**src/rtl/adif_chk_pkg.sv**
```systemverilog
// Shared types and constants for the analog-interface mode checker.
// Holds the per-mode FSM state encoding, 2-bit result codes and mode indices.
package adif_chk_pkg;

  typedef enum logic [1:0] {
    ST_IDLE   = 2'd0,
    ST_SETTLE = 2'd1,
    ST_ACTIVE = 2'd2
  } mode_state_e;

  localparam logic [1:0] STAT_NA   = 2'd0;
  localparam logic [1:0] STAT_NOE  = 2'd1;
  localparam logic [1:0] STAT_PASS = 2'd2;
  localparam logic [1:0] STAT_FAIL = 2'd3;

  localparam int MODE_POR     = 0;
  localparam int MODE_ATPG    = 1;
  localparam int MODE_SUSPEND = 2;

  localparam logic [15:0] ERR_CNT_MAX = 16'hFFFF;

  // Next history code for one entry; a FAIL is never downgraded by a later match.
  function automatic logic [1:0] next_hist(input logic [1:0] hist,
                                           input logic       compared,
                                           input logic       mismatch);
    logic [1:0] res;
    res = hist;
    if (mismatch) begin
      res = STAT_FAIL;
    end else if (compared && (hist != STAT_FAIL)) begin
      res = STAT_PASS;
    end
    return res;
  endfunction

endpackage

```
**src/rtl/adif_mode_fsm.sv**
```systemverilog
// One check mode: IDLE -> SETTLE (STROBE_CYC qualifying cycles) -> ACTIVE.
// active is a registered flag, high exactly while the FSM sits in ACTIVE.
module adif_mode_fsm
  import adif_chk_pkg::*;
#(
  parameter int STROBE_CYC = 20
) (
  input  logic clk,
  input  logic rst,
  input  logic mode_cond,
  output logic active
);

  localparam int CW = $clog2(STROBE_CYC + 1);
  localparam logic [CW-1:0] CNT_ONE    = CW'(1);
  localparam logic [CW-1:0] CNT_STROBE = CW'(STROBE_CYC);

  mode_state_e   state_q, state_d;
  logic [CW-1:0] cnt_q, cnt_d;
  logic          active_q;

  always_comb begin
    state_d = state_q;
    cnt_d   = cnt_q;
    case (state_q)
      ST_IDLE: begin
        if (mode_cond) begin
          cnt_d   = CNT_ONE;
          state_d = (cnt_d == CNT_STROBE) ? ST_ACTIVE : ST_SETTLE;
        end
      end
      ST_SETTLE: begin
        if (!mode_cond) begin
          // Any drop during settle abandons the attempt; the next rise starts over.
          state_d = ST_IDLE;
          cnt_d   = '0;
        end else begin
          cnt_d = cnt_q + CNT_ONE;
          if (cnt_d == CNT_STROBE) begin
            state_d = ST_ACTIVE;
          end
        end
      end
      ST_ACTIVE: begin
        if (!mode_cond) begin
          state_d = ST_IDLE;
          cnt_d   = '0;
        end
      end
      default: begin
        state_d = ST_IDLE;
        cnt_d   = '0;
      end
    endcase
  end

  always_ff @(posedge clk or posedge rst) begin
    if (rst) begin
      state_q  <= ST_IDLE;
      cnt_q    <= '0;
      active_q <= 1'b0;
    end else begin
      state_q  <= state_d;
      cnt_q    <= cnt_d;
      active_q <= (state_d == ST_ACTIVE);
    end
  end

  assign active = active_q;

endmodule

```
**config.mk**
```make
export PLATFORM = asap7
export DESIGN_NAME = adif_mode_fsm
export DESIGN_NICKNAME = d
export VERILOG_FILES = /design/src/rtl/adif_chk_pkg.sv /design/src/rtl/adif_mode_fsm.sv
export SDC_FILE = /design/constraint.sdc
export NUM_CORES = 1
export LEC_CHECK = 0
export ABC_AREA = 1
export BUFFER_PORTS_ARGS = -buffer_cell BUFx4_ASAP7_75t_R
export CORE_AREA = 1 1 5.1 5.3
export CORNER = TC
export CTS_CLUSTER_DIAMETER = 8
export DETAILED_ROUTE_END_ITERATION = 8
export DIE_AREA = 0 0 6.1 6.3
export HOLD_SLACK_MARGIN = 8.0
export PLACE_DENSITY = 0.65
export RECOVER_POWER = 100
export SLEW_MARGIN = 10
export SYNTH_ARGS = -nofsm -noshare
export SYNTH_HDL_FRONTEND = slang
export SYNTH_SLANG_ARGS = --single-unit
```
**constraint.sdc**
```tcl
# times in ps, capacitances in fF
create_clock -name clk -period 414 [get_ports clk]
set_input_delay 41.4 -clock clk [delete_from_list [all_inputs] [get_ports clk]]
set_output_delay 41.4 -clock clk [all_outputs]
set_load 10 [all_outputs]
```
==> results of run 1 <==
## power breakdown
group | internal [mW] | leakage (nW) | switching, mW
clock network | 0.00972 | 0.273 | 0.00739
logic | 0.00299 | 3.12 | 0.00361
registers | 0.0137 | 1.07 | 0.00109
## cells by family (layout without fill, tap and decap cells)
kind of cell	after synthesis	in the layout	synth area share, %
buffers and inverters	9	15	7.96
DFF	7	7	42.6
other	1	7	0.703
xor gates and xnor gates	1	1	2.58
AOI/OAI and AO/OA	10	10	18.3
and+or+nand+nor	16	16	27.9
## metrics by stage
stage          worst slack, ps  cells  area, sq um  hold WS, ps  util (%)
2_1_floorplan              224     50         6.49         35.0         -
3_3_place_gp               212     82         7.52         61.5      45.9
3_5_place_dp               211     82         7.52         61.9      45.9
4_1_cts                    190     86         7.81         22.1      47.6
5_1_grt                    183     86         7.67         23.2      46.8
6_report                   188     86         7.67         22.1      46.8
## per-layer routing
| layer | up-vias | wire (um) | part of all wire (%) | global-route usage (%) |
|---|---|---|---|---|
| M7 | - | 0 | 0 | 0 |
| M6 | 0 | 0 | 0 | 0 |
| M5 | 0 | 4 | 4.5 | 2.18 |
| M4 | 5 | 8 | 9.0 | 1.49 |
| M3 | 26 | 39 | 44 | 5.04 |
| M2 | 208 | 38 | 43 | 7.16 |
| M1 | 155 | - | - | - |
## synthesized netlist by cell type, drive strengths merged
cell / instances / area (sq um)
AND2: 2 / 0.233
AND3: 2 / 0.190
AND4: 1 / 0.102
AO21: 1 / 0.0875
AO22: 1 / 0.131
AOI21: 2 / 0.233
BUF: 1 / 0.146
DFFASRHQN: 7 / 2.65
INV: 8 / 0.350
NAND2: 5 / 0.437
NAND3: 1 / 0.160
NOR2: 5 / 0.612
OA21: 1 / 0.102
OA211: 1 / 0.117
OAI21: 4 / 0.467
TIEHI: 1 / 0.0437
XOR2: 1 / 0.160
## state kept, by name (all words and copies together), names as in the netlist
register	flops
state_q	1
active	1
cnt_q	5
## layout by cell type (no fill, tap or decap), drive strengths merged
master,instances
AND2,2
TIEHI,7
OA211,1
NAND2,5
XOR2,1
AND3,2
AO22,1
NAND3,1
NOR2,5
OA21,1
AO21,1
DFFASRHQN,7
AOI21,2
BUF,7
OAI21,4
AND4,1
INV,8
## cell type report
| class | instances | area, sq um |
|---|---|---|
| flip-flops and latches | 7 | 2.65 |
| repair buffers | 3 | 0.277 |
| clock buffers | 4 | 0.292 |
| fillers | 93 | 8.73 |
| well taps | 30 | 0.875 |
| inverters | 8 | 0.350 |
| multi-input cells | 27 | 2.92 |
| tie cells | 7 | 0.306 |
## worst reg2reg max path, stage delays in order (launching register included)
cell         delay (ps)
DFFASRHQNx1          89
AND2x4               38
NOR2x1               25
AOI21x1              25
OAI21x1              16
## path summary, 6_finish.rpt
path / from / depth (start not counted) / slack, ps / end
max: active / 2 / 188 / active
min: rst / 2 / 22 / active
max reg2reg: active / 4 / 205 / cnt_q[4]
min reg2reg: cnt_q[4] / 1 / 61 / cnt_q[4]
max in group asynchronous: rst / 2 / 376 / cnt_q[3]
min in group clk: mode_cond / 3 / 33 / active
==> results.txt, run 1 <==
For the worst setup path, the data required time is 373 ps. After clock tree synthesis, the setup repair step added 0 buffers. The sequential-to-total area share from yosys stat came out at a little over two fifths. Clock-pin slew was measured on the worst setup and hold paths at 15 ps.

The CTS tree is built. The type of destination of the critical path is an output port. The transition time at the pin with the least slew margin came out at 78.2 ps.

The combined global-route utilization of all metal layers is 3.16%. The detailed-route vias per instance came out at 4.58. The area overhead of the layout relative to synthesis came out at 23.2%. The clock arrives with 1.77 ps of skew. The flip-flop and latch count after synthesis came out at 7.

The largest individual stage delay along the critical path comes from the cell DFFASRHQNx1. The number of slew-limit violations in the final report came out at 0. The total I/O pin count came out at 4. Setup repair after global routing left no endpoint under its margin. The insertion delay to the later sink of the worst-skew pair came out at around 37 ps. The max-capacitance violation count came out at 0. The first global-routing pass estimated 144 um of wire. The pre-antenna-repair detailed-routing pass consisted of 2 iterations. The starting density of the core came out at 38.0%. The number of global-route vias before repair is 357. Summed over all cells, the static leakage comes to 4.47 nW. Post-CTS repair changed the size of 0 cells. The floorplan has 15 rows.

The y dimension of the die came out at 6.30 um. The worst hold path belongs to the class input pin to asynchronous set/reset pin. The placed wire-length estimate came out at 68.2 um. The core region is ~16 sq um.

The initial detailed-routing violation count is 1. The total congestion overflow after global routing is 0. The power density normalized to cell area came out at between 5000 and 6000 nW/um^2. The H-tree depth came out at 1.

The family of cells with the greatest summed delay on the critical path is flip-flops. The delay of the slowest cell on the worst path came out at 89 ps. The mean post-synth cell area is 0.142 sq um. The flow ran to the end, and the final reports show no timing, DRC or antenna violations. The area of the die is 38.4 sq um. The worst path uses 54.6% of the clock period. The power after layout came out at 0.0385 mW. The number of buffers on the longest clock path came out at 2. The count of nets after finishing came out at 60.

The root buffer cell chosen for the clock tree is BUFx2. The gate count after technology mapping came out at 44. The worst setup path is launched from a flop. The total of hold buffers inserted after clock tree synthesis is 0. TritonCTS created 3 clock buffers. The placer congestion estimate came out at 0.463. Dividing the detail-routed wire length by the instance count gives roughly 1.0 um. The number of DRC violations after detailed routing is 0. After detailed routing, the total wire length is 89 um. The number of warnings issued by yosys came out at 1. The signal on the critical path passes through INVx1 > BUFx2. The relative slew slack is 75.6%.

The worst-case IR drop observed on VDD is 1.23 mV. The total vias in the final route came out at between 300 and 400. Buffers placed on the I/O ports in this run total 3.

The arrival time at the worst endpoint came out at 185 ps. The diode insertion count for antenna repair came out at 0. The final setup violation count came out at 0. The fraction of final layout cells with drive strength greater than 1 is 25.0%. The critical path contains buffers and inverters numbering 2 combined. The maximum clock frequency is approximately 4.4 GHz.

The clock period minus worst slack came out at approximately 230 ps. Entering global routing, the biggest net connects 9 pins. The critical path is of the flop to output port type. The clock sink total is 7. The die span in x came out at 6.10 um. The unique cell type count in the Yosys netlist is 20. The final-report hold violation count came out at 0. Summing every instance area after synthesis gives 6.23 sq um.

The setup TNS after final layout came out at 0 ps. The maximum fanout encountered on the critical timing path is 8. The post-detailed-route count of antenna-violating nets is 0.
Power figures use the tool's default switching activity.
==> run 2: changes to the inputs <==
--- a/config.mk
+++ b/config.mk
@@ -5,7 +5,7 @@
 export SDC_FILE = /design/constraint.sdc
 export NUM_CORES = 1
 export LEC_CHECK = 0
-export ABC_AREA = 1
+export ABC_AREA = 0
 export BUFFER_PORTS_ARGS = -buffer_cell BUFx4_ASAP7_75t_R
 export CORE_AREA = 1 1 5.1 5.3
 export CORNER = TC
@@ -13,7 +13,7 @@
 export DETAILED_ROUTE_END_ITERATION = 8
 export DIE_AREA = 0 0 6.1 6.3
 export HOLD_SLACK_MARGIN = 8.0
-export PLACE_DENSITY = 0.65
+export PLACE_DENSITY = 0.66
 export RECOVER_POWER = 100
 export SLEW_MARGIN = 10
 export SYNTH_ARGS = -nofsm -noshare
==> constraint.sdc (replaced) <==
# times in ps, capacitances in fF
create_clock -name clk -period 185 [get_ports clk]
set_input_delay 18.5 -clock clk [delete_from_list [all_inputs] [get_ports clk]]
set_output_delay 18.5 -clock clk [all_outputs]
set_load 10 [all_outputs]
==> results.txt, run 2 <==
After synthesis the cells add up to 6.08 sq um. The flow ran to the end, but the final reports show violations. At the worst endpoint, the arrival time is 220 ps. In this run the number of H-tree levels came out at 1. The congestion estimate from routability-driven global placement came to 0.493. Counting instances in the post-synthesis netlist gives the leading cell types as 8 x INVx1, 7 x DFFASRHQNx1, 4 x AND2x2, 4 x AND4x1, 4 x NOR2x1. The worst hold path belongs to the class input pin to asynchronous set/reset pin. Of the total synthesized cell area, the portion taken by XOR and XNOR cells is under 10%. The startpoint identified for the worst register-to-register timing path is active. The final cell count without fillers came out at 98. The maximum clock frequency came out at 5.30 GHz. The register name with the most flops is cnt_q. STA classifies the critical path endpoint as a flop. The M4 demand-to-capacity share in global routing came out at 1.61%.

The clock root buffer is BUFx2. The first-pass detailed-route iteration total came out at 1. The max-capacitance violation count is 0.

For the pin with the worst max-slew slack, the measured transition is approximately 63 ps. The capture point of the worst path is cnt_q[4]. In the layout the commonest cells are 7 x DFFASRHQNx1, 7 x TIEHIx1, 7 x BUFx2, 6 x INVx1, 5 x BUFx3. The tightest hold path in the finished design has a slack of 16.3 ps. The region available for standard cell placement spans 16.4 sq um.

In this run the tightest slew margin relative to its limit is between 80 and 90%. The post-synthesis adder-cell area fraction is 0%. The detailed-route vias per instance is 5.08. The final clock skew came out at 1.83 ps. The share of the core filled with cells in the final layout came out at 53.5%. The insertion delay to the later sink of the worst-skew pair is 37 ps.

The part of the cycle the worst path needs is 102%. The routed wire length is about 120 um. The total vias in the final route came out at 498. The area fraction of the dominant cell type after synthesis came out at 43.6%. The final-report hold violation count came out at 0. The number of DRC violations after detailed routing came out at 0. The worst register-to-register path has a depth of 3. Power spread over the standard cell area amounts to 10900 nW/um^2.

The final reports fail on setup timing. During placement, the flow inserted port buffers numbering 3. The clock-pin slew on the worst setup and hold paths is about 15 ps. The worst register-to-register path has a setup slack of -4 ps.

The floorplan step set the die width to 6.10 um. In this run the static leakage power is roughly 7 nW. The mean post-synth cell area came out at about 0.13 sq um. The number of warnings issued by yosys came out at 1. The average wire length per cell after detail routing came out at 1.20 um. The number of global-route vias before repair came to 473. The starting density of the core is 37.1%.

After synthesis the netlist holds a flip-flop and latch count of 7. The global routing's busiest layer is M2. The most critical setup path has its startpoint at active. The total congestion overflow after global routing came out at 0. The area overhead of the layout relative to synthesis came out at 44.4%.

The maximum fanout encountered on the critical timing path came out at 8. The number of buffers on the longest clock path came out at 2. The first routing iteration left 0 violations. Global routing used under 10% of the available tracks across all layers. Of all cell types, the one taking the most synthesized area is DFFASRHQNx1.

The wire length of the first global-routing pass is approximately 200 um. By area the synthesized netlist is led by DFFASRHQNx1 44%, AND4x1 6.7%, AND2x2 5.8%, INVx1 5.8%, NOR2x1 5.8%. The dominant combinational cell family by area after synthesis is simple AND/OR/NAND/NOR gates.

In this run the count of I/O pins placed on the die edge is 4. The number of slew-limit violations in the final report came to 0. Setup repair after global routing could not meet its margin everywhere. The largest net degree at the start of global routing came out at 9. The clock period minus worst slack came out at 189 ps.

The area of the die is 38.4 sq um. The gate count after technology mapping came out at between 40 and 50. The simple logic cell fraction of the synthesized area came out at 34.3%. Sequential elements use about 44% of the synthesized area. Synthesis instantiated 18 different standard cells from the library.

The synthesized netlist devotes 12.9% of its cell area to compound gates. The clock drives 7 sinks. After detailed placement, the design holds a cell count of 90.

The final setup violation count came out at 4. The post-detailed-route count of antenna-violating nets came out at 0. The number of rows in the core area is 15. The leading register cell type out of synthesis is DFFASRHQNx1. The y dimension of the die is 6.30 um. The M3 usage in global routing is slightly above 8%.

The number of CTS-inserted buffers came out at 3. The diode insertion count for antenna repair is 0. The flip-flop count of the largest register, all copies and words added is 5. The final worst setup slack is -3.78 ps.

In the post-synthesis netlist, the cell with the most instances is INVx1. Prior to clock tree synthesis, the placed netlist has a worst setup slack of -1.18 ps. The critical path in this run is classified as flop to flop. The fraction of final layout cells with drive strength greater than 1 came out at around 46%. The placed wire-length estimate is between 80 and 90 um. TritonCTS built the clock tree. The worst IR drop on VDD came out at 2.38 mV. STA puts the critical path data required time at 216 ps.

The global-route M2 utilization came out at approximately 8.4%. The count of nets after finishing came out at 72. The share of flip-flops with an asynchronous set or reset after synthesis is 100%.

The worst setup path is launched from a flop. The capture instance of the worst register-to-register path is cnt_q[4].
run 2: stage by stage:
stage	TNS (ps)	instance area [sq um]	total power, mW
2_1_floorplan	-11.7	6.36	0.0469
3_3_place_gp	0	7.98	0.0534
3_5_place_dp	-2.35	7.98	0.0536
4_1_cts	-7.75	8.54	0.0949
5_1_grt	-31.8	8.78	0.0998
6_report	-8.79	8.78	0.0961
run 2: worst max-delay path, stage by stage, from the launching register on:
cell	delay, ps
DFFASRHQNx1	70
AND2x2	38
OA211x2	39
AO221x2	35
run 2: kinds of logic after synthesis:
group / Yosys count
other: 1
xor gates and xnor gates: 1
buffers and inverters: 8
and+or+nand+nor: 22
DFF: 7
AOI/OAI and AO/OA: 7
run 2: what timing repair did:
item                       CTS  global route
setup buffers                1             1
gates resized for setup      4             4
hold endpoints to repair     7             1
pin swaps                    0             5
setup endpoints to repair    3             5
hold buffers                 1             1
run 2: layer usage:
metal	share of wire (%)	wire length (um)
M3	53	62
M5	5.1	6
M7	0	0
M6	0	0
M2	37	44
M4	3.4	4
run 2: cell type report:
cell class / count / area (sq um)
multi-input cells: 30 / 3.09
fillers: 97 / 7.63
flip-flops and latches: 7 / 2.65
well taps: 30 / 0.875
clock buffers: 4 / 0.292
repair buffers: 12 / 1.15
inverters: 8 / 0.408
tie cells: 7 / 0.306
run 2: how the worst min path moves through the flow:
stage	startpoint	to	slack (ps)
after global placement	rst	cnt_q[4]	42
after floorplan	rst	active	12
after detailed placement	rst	state_q[0]	41
after global routing	rst	cnt_q[2]	17
final	rst	cnt_q[0]	16
after CTS	mode_cond	active	9
run 2: report_power, final:
group / internal [mW] / total, mW / switching [mW]
Sequential: 0.0316 / 0.0331 / 0.00150
Clock: 0.0218 / 0.0385 / 0.0168
Combinational: 0.0117 / 0.0244 / 0.0127
==> run 3: changes to the inputs <==
--- a/config.mk
+++ b/config.mk
@@ -14,7 +14,7 @@
 export DIE_AREA = 0 0 6.1 6.3
 export HOLD_SLACK_MARGIN = 8.0
 export PLACE_DENSITY = 0.66
-export RECOVER_POWER = 100
+export RECOVER_POWER = 50
 export SLEW_MARGIN = 10
 export SYNTH_ARGS = -nofsm -noshare
 export SYNTH_HDL_FRONTEND = slang
==> results.txt, run 3 (synthesized netlist as in run 2, its figures left out) <==
The number of CTS-inserted buffers is 3. After clock tree synthesis, the clock-pin slew on the worst setup and hold paths is about 15 ps. After global routing the overflow that remains totals 0. The post-route netlist has 45.6% of its cells at a drive strength greater than 1. The slowest stage of the critical path is the DFFASRHQNx1 cell. The critical path goes through AND2x2 > OA211x2 > AO221x2. The power density normalized to cell area came out at 11000 nW/um^2.

The placed wire-length estimate came out at 87.8 um. The die span in x is 6.10 um. In the detailed route, the total length drawn on M4 is 4 um.

The clock period minus worst slack came out at 189 ps. The largest single stage delay on the critical path is 70 ps. The static leakage came out at 6.93 nW. The area of the die is 38.4 sq um. The number of cells in the design after placement is 90. The number of DRC violations after detailed routing came out at 0.

The final clock skew came out at 1.83 ps. The setup check on the worst reg-to-reg path leaves a slack of -4 ps. The power after layout came out at 0.0965 mW. Broken down by cell family, the worst path's largest delay share belongs to compound AO/OA/AOI/OAI gates. The arrival time at the worst endpoint came out at 220 ps. The worst register-to-register path begins at active. The internal power came out at 0.0654 mW. The critical path is of the flop to flop type. The share of the core filled with cells in the final layout is between 50 and 60%.

The count of buffers from port buffering is 3. Setup repair after global routing could not meet its margin everywhere. The total I/O pin count came out at 4. The routed wire length came out at 118 um. The final-report hold violation count came to 0. The flip-flop count of the largest register, all copies and words added came out at 5. For the final routed database, the setup TNS stands at -6.36 ps. The clock sink total came out at 7.

The first global-routing pass estimated 201 um of wire. The number of slew-limit violations in the final report came to 0. The final cell count without fillers came out at 98. The share of power burned in the clock network came out at 39.9%. STA puts the critical path data required time at 216 ps. The number of cell instances on the worst register-to-register path came out at 3.

The post-detailed-route count of antenna-violating nets came out at 0. CTS built an H-tree with a depth of 1. The total vias in the final route came out at 498.

Max-cap violations in this run came to 0. The top cell types in the final layout, fill and taps aside, are 7 x DFFASRHQNx1, 7 x TIEHIx1, 6 x INVx1, 6 x BUFx2, 6 x BUFx3. The combined global-route utilization of all metal layers is 4.28%.

The sequential power share is 34.4%. The number of rows in the core area came out at 15. The final reports fail on setup timing. The flow ran to the end, but the final reports show violations. Of the total power, the share spent switching nets is 32.2%. Together, buffers and inverters on the worst path number 0. Summed over all nets, wire length on M3 after detailed routing comes to 62 um.

More flip-flops sit in one register than any other, and that register is cnt_q. The maximum clock frequency is 5.30 GHz. The count of nets after finishing came out at 72. The analysis attributes to net switching a power of 0.0311 mW. The largest net degree at the start of global routing is 9. The clock passes through at most 2 buffers. The worst setup path is launched from a flop. The area overhead of the layout relative to synthesis is 44.6%.

The insertion delay to the later sink of the worst-skew pair is 37 ps. In this run the standard cell core region covers 16.4 sq um. The number of global-route vias before repair is 473.

The final setup violation count is 2. CTS placed an instance of BUFx2 at the clock tree root. The worst-case IR drop observed on VDD is around 2.4 mV.

The starting density of the core is 37.1%. The part of the cycle the worst path needs is 102%. The setup slack at placement is -1.18 ps. The transition time at the pin with the least slew margin is 62.6 ps. For this block, the initial DRC count from the detailed router was 0.

The detailed-route vias per instance is about 5.1. STA classifies the critical path endpoint as a flop. The final worst setup slack is -3.78 ps. The maximum fanout encountered on the critical timing path is 8. The total routed wire length on the M2 layer came out at between 40 and 50 um. At the end of routability-driven placement, the weighted congestion stood at 0.493.

The relative slew slack came out at 80.4%. TritonCTS built the clock tree. The number of antenna diodes in the final layout is 0. The first-pass detailed-route iteration total came out at 1. The average wire length per cell after detail routing is 1.20 um. The capture instance of the worst register-to-register path is cnt_q[4]. The y dimension of the die came out at 6.30 um.

Combinational cells account for 25.7% of the total power. In this run the worst hold path is classified as input pin to asynchronous set/reset pin.
[run 3: changes by cell type in the layout (fill, tap and decap cells not counted)]
cell / change
BUFx2: -1
BUFx3: +1
[run 3: repair_timing]
item | 4_1_cts | 5_1_grt
setup buffers | 1 | 1
hold buffers | 1 | 1
gates resized for setup | 4 | 4
endpoints found under the hold margin | 7 | 1
endpoints found under the setup margin | 3 | 5
pin swaps | 0 | 5
[run 3: area by class of cell]
type / count / area (sq um)
Sequential cell: 7 / 2.65
Multi-Input combinational cell: 30 / 3.09
Tie cell: 7 / 0.306
Inverter: 8 / 0.408
Clock buffer: 4 / 0.292
Fill cell: 96 / 7.61
Timing Repair Buffer: 12 / 1.17
Tap cell: 30 / 0.875
[run 3: routing by layer]
| layer | vias to the layer above | part of all wire (%) | GRT usage [%] |
|---|---|---|---|
| M1 | 197 | - | - |
| M2 | 280 | 37 | 8.38 |
| M3 | 15 | 53 | 8.06 |
| M7 | - | 0 | 0 |
| M6 | 0 | 0 | 0 |
| M5 | 0 | 5.1 | 3.05 |
| M4 | 6 | 3.4 | 1.61 |
[run 3: tightest hold or removal path, cell delays in order]
cell and delay [ps]:
BUFx2 15, BUFx4 24, INVx1 28
[run 3: power by group through the flow]
stage / Sequential [mW] / Clock (mW) / Combinational [mW]
floorplan: 0.0361 / 0 / 0.0108
global placement: 0.0338 / 0 / 0.0197
detailed placement: 0.0339 / 0 / 0.0197
CTS: 0.0332 / 0.0391 / 0.0226
global route: 0.0333 / 0.0412 / 0.0258
finish: 0.0332 / 0.0385 / 0.0248
[run 3: worst max-delay path by stage]
stage | depth (start not counted) | slack [ps] | start | endpoint
5_1_grt | 3 | -9 | active | active
3_5_place_dp | 3 | -1 | active | cnt_q[4]
4_1_cts | 3 | -4 | active | active
2_1_floorplan | 3 | -12 | cnt_q[0] | cnt_q[4]
6_report | 3 | -4 | active | cnt_q[4]
3_3_place_gp | 3 | 2 | active | cnt_q[4]
[run 3: per-stage QoR]
stage | hold WS [ps] | area [sq um]
after global routing | 17.0 | 8.79
after floorplan | 12.1 | 6.36
final | 16.3 | 8.79
after CTS | 8.69 | 8.54
after detailed placement | 41.4 | 7.98
after global placement | 41.8 | 7.98
